--- src/rtl/l1_trig_sequencer.sv ---
// LV1/ECR front-end for the L1 trigger-ID counter: queues LV1 commands and
// expands each into a burst of TrigCount pulses; ECR aborts, flushes and clears.
module l1_trig_sequencer #(
  parameter int MAX_PEND = 4,
  parameter int PEND_W   = 3
) (
  input  logic              Clk,
  input  logic              Reset,
  input  logic              Lv1Cmd,
  input  logic              EcrCmd,
  input  logic [3:0]        TrigCount,
  input  logic              ClrOverflow,
  output logic              TrigOut,
  output logic              ClearTrigId,
  output logic [3:0]        BurstIdx,
  output logic [PEND_W-1:0] PendCnt,
  output logic              Busy,
  output logic              Overflow,
  output logic [1:0]        FsmState
);

  localparam logic [1:0] IDLE  = 2'd0;
  localparam logic [1:0] BURST = 2'd1;
  localparam logic [1:0] CLEAR = 2'd2;

  localparam logic [PEND_W-1:0] MAX_P = PEND_W'(MAX_PEND);

  logic [1:0]        state;
  logic [1:0]        state_n;
  logic [3:0]        last_idx;
  logic [3:0]        last_idx_n;
  logic [3:0]        idx_n;
  logic [PEND_W-1:0] pend_n;
  logic              ecr_eff;
  logic              last_pulse;
  logic              start;
  logic              accept;
  logic              full;
  logic              inc;
  logic              drop;

  assign FsmState = state;

  // An ECR arriving while a clear is already in progress merges into it.
  assign ecr_eff    = EcrCmd && (state != CLEAR);
  assign last_pulse = (BurstIdx == last_idx);
  assign accept     = Lv1Cmd && !ecr_eff;
  assign full       = (PendCnt == MAX_P);

  always_comb begin
    state_n = state;
    start   = 1'b0;
    idx_n   = 4'd0;
    case (state)
      IDLE: begin
        if (ecr_eff) begin
          state_n = CLEAR;
        end else if (PendCnt != '0) begin
          state_n = BURST;
          start   = 1'b1;
        end
      end
      BURST: begin
        if (ecr_eff) begin
          state_n = CLEAR;
        end else if (last_pulse) begin
          // Back-to-back bursts: stay in BURST and restart the index.
          if (PendCnt != '0) start = 1'b1;
          else               state_n = IDLE;
        end else begin
          idx_n = BurstIdx + 4'd1;
        end
      end
      CLEAR:   state_n = IDLE;
      default: state_n = IDLE;
    endcase
  end

  // A full queue still accepts an LV1 when a burst start frees a slot.
  assign inc  = accept && ((PendCnt < MAX_P) || (full && start));
  assign drop = accept && full && !start;

  always_comb begin
    pend_n = PendCnt;
    if (ecr_eff)            pend_n = '0;
    else if (inc && !start) pend_n = PendCnt + 1'b1;
    else if (start && !inc) pend_n = PendCnt - 1'b1;
  end

  // Burst length is stored as its last index; TrigCount=0 wraps to 15 (16 pulses).
  assign last_idx_n = start ? (TrigCount - 4'd1) : last_idx;

  always_ff @(posedge Clk or negedge Reset) begin
    if (!Reset) begin
      state       <= IDLE;
      TrigOut     <= 1'b0;
      ClearTrigId <= 1'b0;
      BurstIdx    <= 4'd0;
      PendCnt     <= '0;
      Busy        <= 1'b0;
      Overflow    <= 1'b0;
      last_idx    <= 4'hF;
    end else begin
      state       <= state_n;
      TrigOut     <= (state_n == BURST);
      ClearTrigId <= (state_n == CLEAR);
      BurstIdx    <= idx_n;
      PendCnt     <= pend_n;
      Busy        <= (state_n != IDLE) || (pend_n != '0);
      last_idx    <= last_idx_n;
      if (drop)             Overflow <= 1'b1;
      else if (ClrOverflow) Overflow <= 1'b0;
    end
  end

endmodule

--- config.mk ---
export PLATFORM = asap7
export DESIGN_NAME = l1_trig_sequencer
export DESIGN_NICKNAME = d
export VERILOG_FILES = /design/src/rtl/l1_trig_sequencer.sv
export SDC_FILE = /design/constraint.sdc
export NUM_CORES = 1
export LEC_CHECK = 0
export ABC_AREA = 1
export BUFFER_PORTS_ARGS = -buffer_cell BUFx2_ASAP7_75t_R
export CORE_MARGIN = 0.75
export CORE_UTILIZATION = 25
export CORNER = TC
export CTS_CLUSTER_SIZE = 24
export DETAILED_ROUTE_END_ITERATION = 10
export SYNTH_ARGS = -nofsm -noshare
export SYNTH_HDL_FRONTEND = slang
export SYNTH_SLANG_ARGS = --single-unit
--- constraint.sdc ---
# times in ps, capacitances in fF
create_clock -name Clk -period 905 [get_ports Clk]
set_clock_uncertainty 5 [all_clocks]
set_input_delay 181 -clock Clk [delete_from_list [all_inputs] [get_ports Clk]]
set_output_delay 181 -clock Clk [all_outputs]
set_load 2 [all_outputs]
# Yosys cells after proc, flatten, opt, wreduce, memory -nomap -nowiden
# Index checks and enable logic that the tools add are counted.
# op_classes
addsub	4
multipliers	0
div	0
magnitude_cmp	1
n_eq_ne	6
n_shift	0
n_mux	19
n_bitwise	0
reduce_logical	18
# ops
operator	n
4-bit 2-to-1 mux	3
2-bit 2-to-1 mux	5
3-bit 2-to-1 mux	3
1-bit logical AND	8
1-bit 2-to-1 mux	6
3-bit nonzero test	2
4-bit by 1-bit adder with 4-bit output, second input constant	1
2-bit by 1-bit == test with 1-bit output, second input constant	2
4-bit == test	1
2-bit case mux with 2 select lines	1
2-bit nonzero test	2
4-bit by 1-bit subtractor with 4-bit output, second input constant	1
3-bit by 1-bit adder with 3-bit output, second input constant	1
3-bit == test, second input constant	1
1-bit logical NOT	3
3-bit < comparator, second input constant	1
3-bit by 1-bit subtractor with 3-bit output, second input constant	1
2-bit == test, second input constant	1
2-bit logical NOT	1
1-bit logical OR	2
2-bit != test, second input constant	1
1-bit case mux with 2 select lines	1
# word_totals
ff_bits	17
latchBits	0
ram_bits	0
mem_bits_ro	0
inputBits	9
memories	0

# Longest topological paths before layout
# Gate-level depths: netlist of run 1.
# depth
word_depth	15
mapped_depth	11
mapped_depth_nobuf	11

# Worst setup path before layout of run 1
# No wires, ideal clock.
# synth_path
path_type	input to register
from	in EcrCmd
to	reg Busy
setup_ps	24.0
arrival_ps	377.4
required_time_ps	876.0
path_slack_ps	498.6
path_stages	9
n_path_buf	0
path_cell_list	OR2x6 AOI21x1 INVx3 AOI21x1 NOR2x2 NAND2x1 NAND2x1 AND2x2 OAI21x1
# synth_between
elab_chain_cells	13
# synth_lines
element	line_no	source
start: declaration	10	input logic EcrCmd,
1-bit logical AND *	45	assign ecr_eff = EcrCmd && (state != CLEAR);
1-bit 2-to-1 mux, on equally long branches	64, 56	
1-bit case mux with 2 select lines	54	case (state)
1-bit logical AND	80	assign inc = accept && ((PendCnt < MAX_P) || (full && start));
1-bit logical OR	80	
1-bit logical AND	80	
1-bit logical NOT	87	else if (start && !inc) pend_n = PendCnt - 1'b1;
1-bit logical AND	87	
3-bit 2-to-1 mux	87	
3-bit 2-to-1 mux	86	else if (inc && !start) pend_n = PendCnt + 1'b1;
3-bit 2-to-1 mux	85	if (ecr_eff) pend_n = '0;
3-bit nonzero test	109	Busy <= (state_n != IDLE) || (pend_n != '0);
1-bit logical OR *	109	
end signal: assignment	109	
end: declaration	17	output logic Busy,
# Mark *: on every way between the ends. The rest lies on a longest branch, timed or not.
# A chain may end at the register's enable or synchronous reset.

# Worst setup path after layout of run 1
# Ends and elaborated chain as after synthesis.

==> run_results.csv, run 1 <==
group,metric,value,unit
floorplanning,fp-row-count,28,
pwr,power_density,5147,nW/um2
critical_path,cp_num_buf_inv,2,
critical_path,r2r_end,"Busy",
critical_path,cp_top_family,"simple AND/OR/NAND/NOR gates",
pwr,seqPwrFrac,0.310,
pwr,peakVddDrop,0.8432,mV
final_layout,finalNetCount,153,
critical_path,cp-end-kind,"register",
synthesis,syn_inst,106,
cts,clk_path_buf_depth,2,
cts,postCtsHoldBufs,0,
worst_hold_path,holdPathEnd,"last_idx[2]",
sta,hold_viol,0,
cts,clock_latency,46,ps
synthesis,synth_area,14.54,um2
route,drtIter0Drc,14,
sta,period_share,0.4332,
route,drt-total-wl,251,um
critical_path,max_stage_delay,41,ps
final_layout,synthToLayoutAreaGrowth,27.89,%
floorplanning,io-pin-count,22,
run_status,outcome,"complete, no violations",
floorplanning,dieArea,83.27,um2
sta,grt_setup_unrepaired,"false",
pwr,switching_share,0.4333,
synthesis,synth-seq-area-share,0.3912,
placement,gp_congestion,0.5003,
cts,cts_buffers,3,
route,wirelength_m2,109,um
critical_path,worstSetupPathType,"input port to register",
floorplanning,initial_core_util,0.2525,
critical_path,ff2ff_setup_slack,578,ps
sta,period_needed,392.0,ps
synthesis,ys_seq_elements,15,
cts,cts_resized,0,
critical_path,cp-start-kind,"input port",
final_layout,layout-drive-gt1-share,0.3427,
final_layout,final_common_cell,"BUFx2",
sta,fin_tns_setup,0,ps
synthesis,synth_cell_types,22,
route,dr.pass1.iters,3,
route,wl_m4,13,um
critical_path,crit_chain,"BUFx2, OR2x6, AOI21x1, INVx3, AOI21x1, NOR2x2, NAND2x1, NAND2x1, AND2x2, OAI21x1",
cts,cts.sinks,15,
sta,setup_viol_count_final,0,
route,wl_m3,116,um
run,maxCapViolations,0,
pwr,power_frac_comb,0.533,
cts,htreeDepth,1,
sta,holdWs,59.42,ps
global_route,grt_max_degree,16,
worst_hold_path,hold_depth,1,
placement,dp_hpwl,206.4,um
sta,slew_headroom,0.7579,
route,wl_per_cell,1.261,um
route,postRouteAntennaNets,0,
sta,timing.fmax,2551,MHz
worst_hold_path,hold_path_startpoint,"last_idx[2]",
critical_path,arrival,413,ps
cts,clk_pin_slew,28,ps
route,vias,967,
final_layout,nFillCells,313,
pwr,p_int,54.21,uW
synthesis,synth.avg_cell_area,0.1371,um2
global_route,overflow,0,
placement,place.port_buffers,21,
global_route,grt_pass1_vias,971,
critical_path,critPathSlowestCell,"AOI21x1",
cts,cts_root_buf,"BUFx2",
cts,postCtsSetupBuffers,0,
pwr,p_leak,12.02,nW
final_layout,layout_common_cells,"BUFx2 (24), DFFASRHQNx1 (15), TIEHIx1 (15)",
critical_path,r2r_start,"ClearTrigId",
final_layout,antenna_cells,0,
route,drc,0,
sta,worst_pin_slew,77.48,ps
floorplanning,die_h,9.125,um
critical_path,r2r_cells,10,
global_route,track_usage,0.04041,
cts,tritoncts,"done",
worst_hold_path,hold_class,"register to register",
global_route,grt_pass1_wl,432,um
route,viasPerCell,4.859,
floorplanning,coreArea,57.56,um2
sta,final-max-slew-violation-count,0,
floorplanning,die_w,9.125,um
pwr,p_sw,41.46,uW
critical_path,crit_fanout,7,
pwr,clock_power_share,0.157,
synthesis,ys_warn_count,1,
critical_path,crit_required,926,ps
-- final cells by class --
type | count | area, um2 | area share
multi-input cells | 71 | 7.829 | 0.4212
flip-flops and latches | 15 | 5.686 | 0.3059
repair buffers | 21 | 1.531 | 0.08235
inverters | 17 | 0.8311 | 0.04471
tie cells | 15 | 0.6561 | 0.03529
clock buffers | 4 | 0.4228 | 0.02275
well taps | 56 | 1.633 | 0.08784
-- power groups by stage --
stage          sequential (mW)  clock, mW  combinational, mW
6_report                0.0296     0.0150             0.0510
5_1_grt                 0.0302     0.0158             0.0543
4_1_cts                 0.0297     0.0152             0.0517
3_5_place_dp            0.0302          0             0.0516
3_3_place_gp            0.0303          0             0.0515
2_1_floorplan           0.0294          0             0.0439
-- per-stage QoR --
stage / instances / worst slack (ps) / power, mW / instance area (um2) / util
floorplan: 120 / 498.6 / 0.07337 / 15.15 / -
global placement: 195 / 467.2 / 0.08179 / 18.17 / 0.3156
detailed placement: 195 / 461.6 / 0.08176 / 18.17 / 0.3156
CTS: 199 / 513.0 / 0.09660 / 18.59 / 0.3229
global route: 199 / 502.8 / 0.1004 / 18.59 / 0.3229
finish: 199 / 513.0 / 0.09568 / 18.59 / 0.3229
-- Yosys cell counts --
cell,count,share of area
BUFx2,2,0.010
INVx3,1,0.0050
AO21x1,6,0.036
NAND3x1,1,0.011
OA21x2,1,0.0070
DFFASRHQNx1,15,0.39
AND3x1,4,0.024
OR2x6,1,0.012
AO32x1,1,0.0080
XNOR2x2,6,0.066
XOR2x2,5,0.055
OR3x1,1,0.0060
NOR2x1,12,0.072
OAI21x1,11,0.088
TIEHIx1,1,0.0030
INVx2,1,0.0040
INVx1,14,0.042
NOR2x2,3,0.030
AND2x2,5,0.030
NAND2x1,10,0.060
INVx4,1,0.0060
AOI21x1,4,0.032
-- cell families after synthesis --
family / synth area share
other: 0.003009
AO/OA/AOI/OAI: 0.1715
XOR/XNOR: 0.1214
flip-flops: 0.3912
AND/OR/NAND/NOR: 0.2457
buffers and inverters: 0.06720
-- how the worst max path moves through the flow --
| stage | startpoint | to | slack, ps | cells past startpoint |
|---|---|---|---|---|
| floorplan | EcrCmd | Busy | 499 | 9 |
| global placement | EcrCmd | Busy | 467 | 10 |
| detailed placement | EcrCmd | Busy | 462 | 10 |
| CTS | EcrCmd | Busy | 513 | 10 |
| global route | EcrCmd | Busy | 503 | 10 |
| finish | EcrCmd | Busy | 513 | 10 |
-- flip-flops by register name, indices dropped and copies added (netlist names) --
name and flops:
Busy 1, BurstIdx 4, Overflow 1, last_idx 4, TrigOut 1, PendCnt 3, ClearTrigId 1
-- layer usage --
layer,vias up,track usage,part of all wire
M1,387,-,-
M2,536,0.08616,0.43
M3,29,0.07681,0.46
M4,15,0.01822,0.052
M5,0,0.01658,0.048
M6,0,0,0
M7,-,0,0
Power figures use the tool's default switching activity.
==> run 2, diff against run 1 <==
==> constraint.sdc (replaced) <==
# times in ps, capacitances in fF
create_clock -name Clk -period 350 [get_ports Clk]
set_clock_uncertainty 5 [all_clocks]
set_input_delay 70 -clock Clk [delete_from_list [all_inputs] [get_ports Clk]]
set_output_delay 70 -clock Clk [all_outputs]
set_load 2 [all_outputs]
==> run 2 against run 1 <==
Compared with the run above:
- power grew to 2.5 times the previous value
- die area stayed put
- first-iteration DRC count is 140% higher
- cell count is 1.5% higher
- worst hold slack worse by 37 ps
- register-to-register slack worse by 540 ps
- sequential share of layout area is 0.21 points lower
- routed wire length is 2.8% lower
- sequential power grew to 2.6 times the previous value
- flip-flop and latch count stayed put
- global-route usage hardly changed
- clock power is 92% higher
- largest power group unchanged
- highest routed layer unchanged
==> run_results.csv, run 2 (synthesis gave the netlist of run 1 again) <==
group,metric,value,unit
pwr,p_sw,106.3,uW
sta,slew_headroom,0.7667,
sta,hold_viol,0,
route,postRouteAntennaNets,0,
sta,timing.fmax,3185,MHz
critical_path,r2r_start,"BurstIdx[2]",
final_layout,final_core_util,0.3252,
route,dr.pass1.iters,2,
critical_path,arrival,336,ps
global_route,grt_pass1_vias,948,
pwr,p_leak,12.33,nW
sta,period_needed,314.0,ps
run_status,outcome,"complete, no violations",
final_layout,layout_common_cells,"BUFx2 (25), DFFASRHQNx1 (15), TIEHIx1 (15)",
final_layout,synthToLayoutAreaGrowth,28.79,%
cts,postCtsHoldBufs,0,
route,viasPerCell,4.743,
pwr,switching_share,0.4441,
worst_hold_path,hold_class,"input port to async pin",
critical_path,cp-end-kind,"register",
floorplanning,fp-row-count,28,
global_route,overflow,0,
floorplanning,die_h,9.125,um
route,vias,958,
floorplanning,initial_core_util,0.2525,
pwr,seqPwrFrac,0.317,
placement,place.port_buffers,21,
cts,clock_latency,44,ps
cts,cts_root_buf,"BUFx2",
critical_path,worstSetupPathType,"register to register",
pwr,power_density,12790,nW/um2
critical_path,crit_required,372,ps
critical_path,r2r_cells,10,
cts,postCtsSetupBuffers,0,
cts,clk_path_buf_depth,2,
global_route,grt_pass1_wl,426,um
route,drc,0,
floorplanning,io-pin-count,22,
final_layout,finalNetCount,156,
critical_path,critPathSlowestCell,"DFFASRHQNx1",
sta,final-max-slew-violation-count,0,
floorplanning,dieArea,83.27,um2
global_route,grt_max_degree,16,
sta,setup_viol_count_final,0,
critical_path,crit_chain,"XNOR2x2, NAND2x1, OAI21x1, NAND2x1, NOR2x2, NOR2x1, NAND2x1, OAI21x1, NOR2x2, OAI21x1",
placement,placed_area,18.43,um2
cts,cts.sinks,15,
placement,dp_hpwl,203.3,um
critical_path,max_stage_delay,77,ps
sta,fin_tns_setup,0,ps
cts,tritoncts,"done",
pwr,clock_power_share,0.120,
final_layout,largestRegisters,"BurstIdx (4), last_idx (4), PendCnt (3)",
final_layout,final_area,18.72,um2
floorplanning,die_w,9.125,um
cts,cts_resized,0,
final_layout,layout-drive-gt1-share,0.3562,
sta,grt_setup_unrepaired,"false",
route,drtIter0Drc,34,
route,wl_per_cell,1.208,um
cts,clk_pin_slew,29,ps
global_route,track_usage,0.04017,
cts,htreeDepth,1,
sta,holdWs,22.42,ps
cts,cts_buffers,3,
final_layout,antenna_cells,0,
critical_path,ff2ff_setup_slack,36,ps
floorplanning,coreArea,57.56,um2
sta,period_share,0.8970,
pwr,peakVddDrop,2.152,mV
critical_path,cp-start-kind,"register",
final_layout,final_common_cell,"BUFx2",
pwr,p_int,133.1,uW
critical_path,crit_fanout,5,
sta,worst_pin_slew,74.67,ps
route,drt-total-wl,244,um
placement,gp_congestion,0.5133,
critical_path,r2r_end,"Busy",
pwr,power_frac_comb,0.563,
run,maxCapViolations,0,
run 2: through the flow:
| stage | instances | worst slack [ps] | power (mW) |
|---|---|---|---|
| after floorplan | 120 | 39.32 | 0.1897 |
| after global placement | 198 | 34.28 | 0.2143 |
| after detailed placement | 198 | 35.09 | 0.2136 |
| after CTS | 202 | 33.39 | 0.2422 |
| after global routing | 202 | 20.00 | 0.2517 |
| final | 202 | 36.04 | 0.2394 |
run 2: worst max-delay path, delay by kind of cell (launching register included):
kind            cells  cell delay, ps
xor+xnor            1              42
compound gates      3              47
flops               1              77
simple gates        6             123
run 2: layout make-up:
| type | instances | area (um2) |
|---|---|---|
| clock buffers | 4 | 0.2916 |
| fillers | 297 | 38.84 |
| inverters | 17 | 0.8311 |
| multi-input cells | 71 | 7.829 |
| flip-flops and latches | 15 | 5.686 |
| well taps | 56 | 1.633 |
| tie cells | 15 | 0.6561 |
| repair buffers | 24 | 1.793 |
run 2: worst max path at each step:
stage / from / endpoint / slack (ps) / depth (start not counted)
6_report: BurstIdx[2] / Busy / 36 / 10
5_1_grt: BurstIdx[2] / Busy / 20 / 10
4_1_cts: BurstIdx[2] / Busy / 33 / 10
3_5_place_dp: BurstIdx[2] / Busy / 35 / 10
3_3_place_gp: BurstIdx[2] / Busy / 34 / 10
2_1_floorplan: ClearTrigId / Busy / 39 / 10
run 2: power groups by stage:
stage	Sequential (mW)	Clock, mW	Combinational (mW)
2_1_floorplan	0.0761	0	0.114
3_3_place_gp	0.0780	0	0.136
3_5_place_dp	0.0776	0	0.136
4_1_cts	0.0762	0.0295	0.137
5_1_grt	0.0771	0.0314	0.143
6_report	0.0759	0.0288	0.135
run 2: per-layer routing:
layer	part of all wire	track usage	wire (um)	up-vias
M4	0.070	0.02205	17	16
M5	0.045	0.01558	11	0
M1	-	-	-	393
M6	0	0	0	0
M3	0.48	0.07792	117	34
M2	0.40	0.08108	98	515
M7	0	0	0	-
==> run 3, diff against run 2 <==
==> constraint.sdc (replaced) <==
# times in ps, capacitances in fF
create_clock -name Clk -period 372 [get_ports Clk]
set_clock_uncertainty 5 [all_clocks]
set_input_delay 74.4 -clock Clk [delete_from_list [all_inputs] [get_ports Clk]]
set_output_delay 74.4 -clock Clk [all_outputs]
set_load 2 [all_outputs]
==> run 3 against run 2 <==
Compared with the run above:
- sequential power decreased by 5.4%
- maximum frequency increased by 0.12%
- non-clock buffer count decreased by 1
- flip-flop and latch count did not move
- design area decreased by 0.47%
- global-route usage increased by 0.13 points
- die area is the same
- routed wire length is 4.9% higher
- critical path type unchanged
- largest power group unchanged
==> run_results.csv, run 3 (synthesis gave the netlist of run 1 again) <==
group,metric,value,unit
pwr,power_frac_comb,0.563,
pwr,p_leak,12.12,nW
cts,postCtsSetupBuffers,0,
floorplanning,io-pin-count,22,
global_route,grt_pass1_vias,944,
final_layout,final_common_cell,"BUFx2",
pwr,p_int,125.2,uW
critical_path,arrival,335,ps
critical_path,r2r_cells,10,
sta,hold_viol,0,
critical_path,crit_required,393,ps
cts,cts_root_buf,"BUFx2",
floorplanning,dieArea,83.27,um2
pwr,switching_share,0.4439,
global_route,m3_usage,0.08534,
cts,clk_path_buf_depth,2,
cts,clock_latency,44,ps
run_status,outcome,"complete, no violations",
pwr,p_total,225.1,uW
cts,clk_pin_slew,28,ps
placement,gp_congestion,0.5304,
placement,dp_hpwl,213.7,um
critical_path,crit_fanout,5,
sta,period_needed,313.6,ps
cts,tritoncts,"done",
placement,place.port_buffers,21,
pwr,clock_power_share,0.118,
sta,fin_tns_setup,0,ps
final_layout,antenna_cells,0,
sta,period_share,0.8430,
final_layout,nFillCells,298,
route,dr.pass1.iters,3,
global_route,grtUsagem2,0.08351,
route,viasPerCell,4.826,
floorplanning,initial_core_util,0.2525,
global_route,grt_pass1_wl,439,um
route,drt-total-wl,256,um
pwr,seqPwrFrac,0.319,
route,postRouteAntennaNets,0,
pwr,power_density,12080,nW/um2
route,vias,970,
global_route,grt.m4_usage,0.02109,
critical_path,worstSetupPathType,"register to register",
route,drtIter0Drc,10,
final_layout,synthToLayoutAreaGrowth,28.19,%
worst_hold_path,hold_class,"input port to async pin",
sta,final-max-slew-violation-count,0,
global_route,overflow,0,
floorplanning,fp-row-count,28,
pwr,p_sw,99.91,uW
floorplanning,die_w,9.125,um
final_layout,layout-drive-gt1-share,0.3517,
floorplanning,die_h,9.125,um
route,wl_per_cell,1.274,um
final_layout,finalNetCount,155,
sta,slew_headroom,0.7452,
sta,grt_setup_unrepaired,"false",
final_layout,layout_common_cells,"BUFx2 (25), DFFASRHQNx1 (15), TIEHIx1 (15)",
route,drc,0,
sta,worst_pin_slew,81.53,ps
global_route,track_usage,0.04151,
global_route,grt.busiest_layer,"M3",
cts,postCtsHoldBufs,0,
final_layout,largestRegisters,"BurstIdx (4), last_idx (4), PendCnt (3)",
sta,setup_viol_count_final,0,
sta,timing.fmax,3189,MHz
cts,cts_resized,0,
critical_path,cp-start-kind,"register",
global_route,grt_max_degree,16,
pwr,peakVddDrop,1.997,mV
cts,htreeDepth,1,
cts,cts.sinks,15,
floorplanning,coreArea,57.56,um2
cts,cts_buffers,3,
run,maxCapViolations,0,
critical_path,cp-end-kind,"register",
[run 3: changes by cell type in the layout (fill, tap and decap cells not counted), sizes merged]
| cell | delta |
|---|---|
| BUF | -1 |
[run 3: metrics by stage]
step                      std cells  area [um2]  hold WS, ps  setup WS, ps    util
after global placement          197       18.34        61.43         58.69  0.3186
after detailed placement        197       18.34        62.46         57.31  0.3186
after CTS                       201       18.63        28.51         58.50  0.3237
final                           201       18.63        25.83         58.41  0.3237
after floorplan                 120       15.15        42.73         61.32       -
after global routing            201       18.63        27.71         44.43  0.3237
[run 3: path summary, 6_finish.rpt]
path,to,start,slack [ps]
setup / recovery,Busy,BurstIdx[1],58
hold / removal,BurstIdx[1],Reset,26
setup reg to reg,Busy,BurstIdx[1],58
hold reg to reg,last_idx[2],last_idx[2],60
max in group asynchronous,last_idx[0],Reset,288
min in group Clk,last_idx[0],TrigCount[0],38
[run 3: layout make-up]
cell class / count / area (um2) / share of cell area
Tap cell: 56 / 1.633 / 0.08764
Clock buffer: 4 / 0.2916 / 0.01565
Inverter: 17 / 0.8311 / 0.04460
Multi-Input combinational cell: 71 / 7.829 / 0.4202
Tie cell: 15 / 0.6561 / 0.03521
Timing Repair Buffer: 23 / 1.706 / 0.09155
Sequential cell: 15 / 5.686 / 0.3052
[run 3: layer usage]
layer / wire length [um] / vias to the layer above
M1: - / 391
M6: 0 / 0
M2: 100 / 530
M5: 8 / 0
M4: 15 / 13
M3: 131 / 36
M7: 0 / -
[run 3: worst max-delay path, cell delays in order (launching register included)]
cell and delay [ps]:
DFFASRHQNx1 79, XNOR2x2 43, NAND2x1 12, OAI21x1 23, NAND2x1 38, NOR2x2 24
NOR2x1 16, NAND2x1 13, OAI21x1 15, NOR2x2 16, OAI21x1 9
[run 3: power by group through the flow]
stage                     clock (mW)  combinational [mW]  sequential [mW]
final                         0.0266               0.127           0.0718
after global placement             0               0.128           0.0732
after global routing          0.0288               0.135           0.0734
after floorplan                    0               0.107           0.0716
after CTS                     0.0272               0.128           0.0723
after detailed placement           0               0.128           0.0735
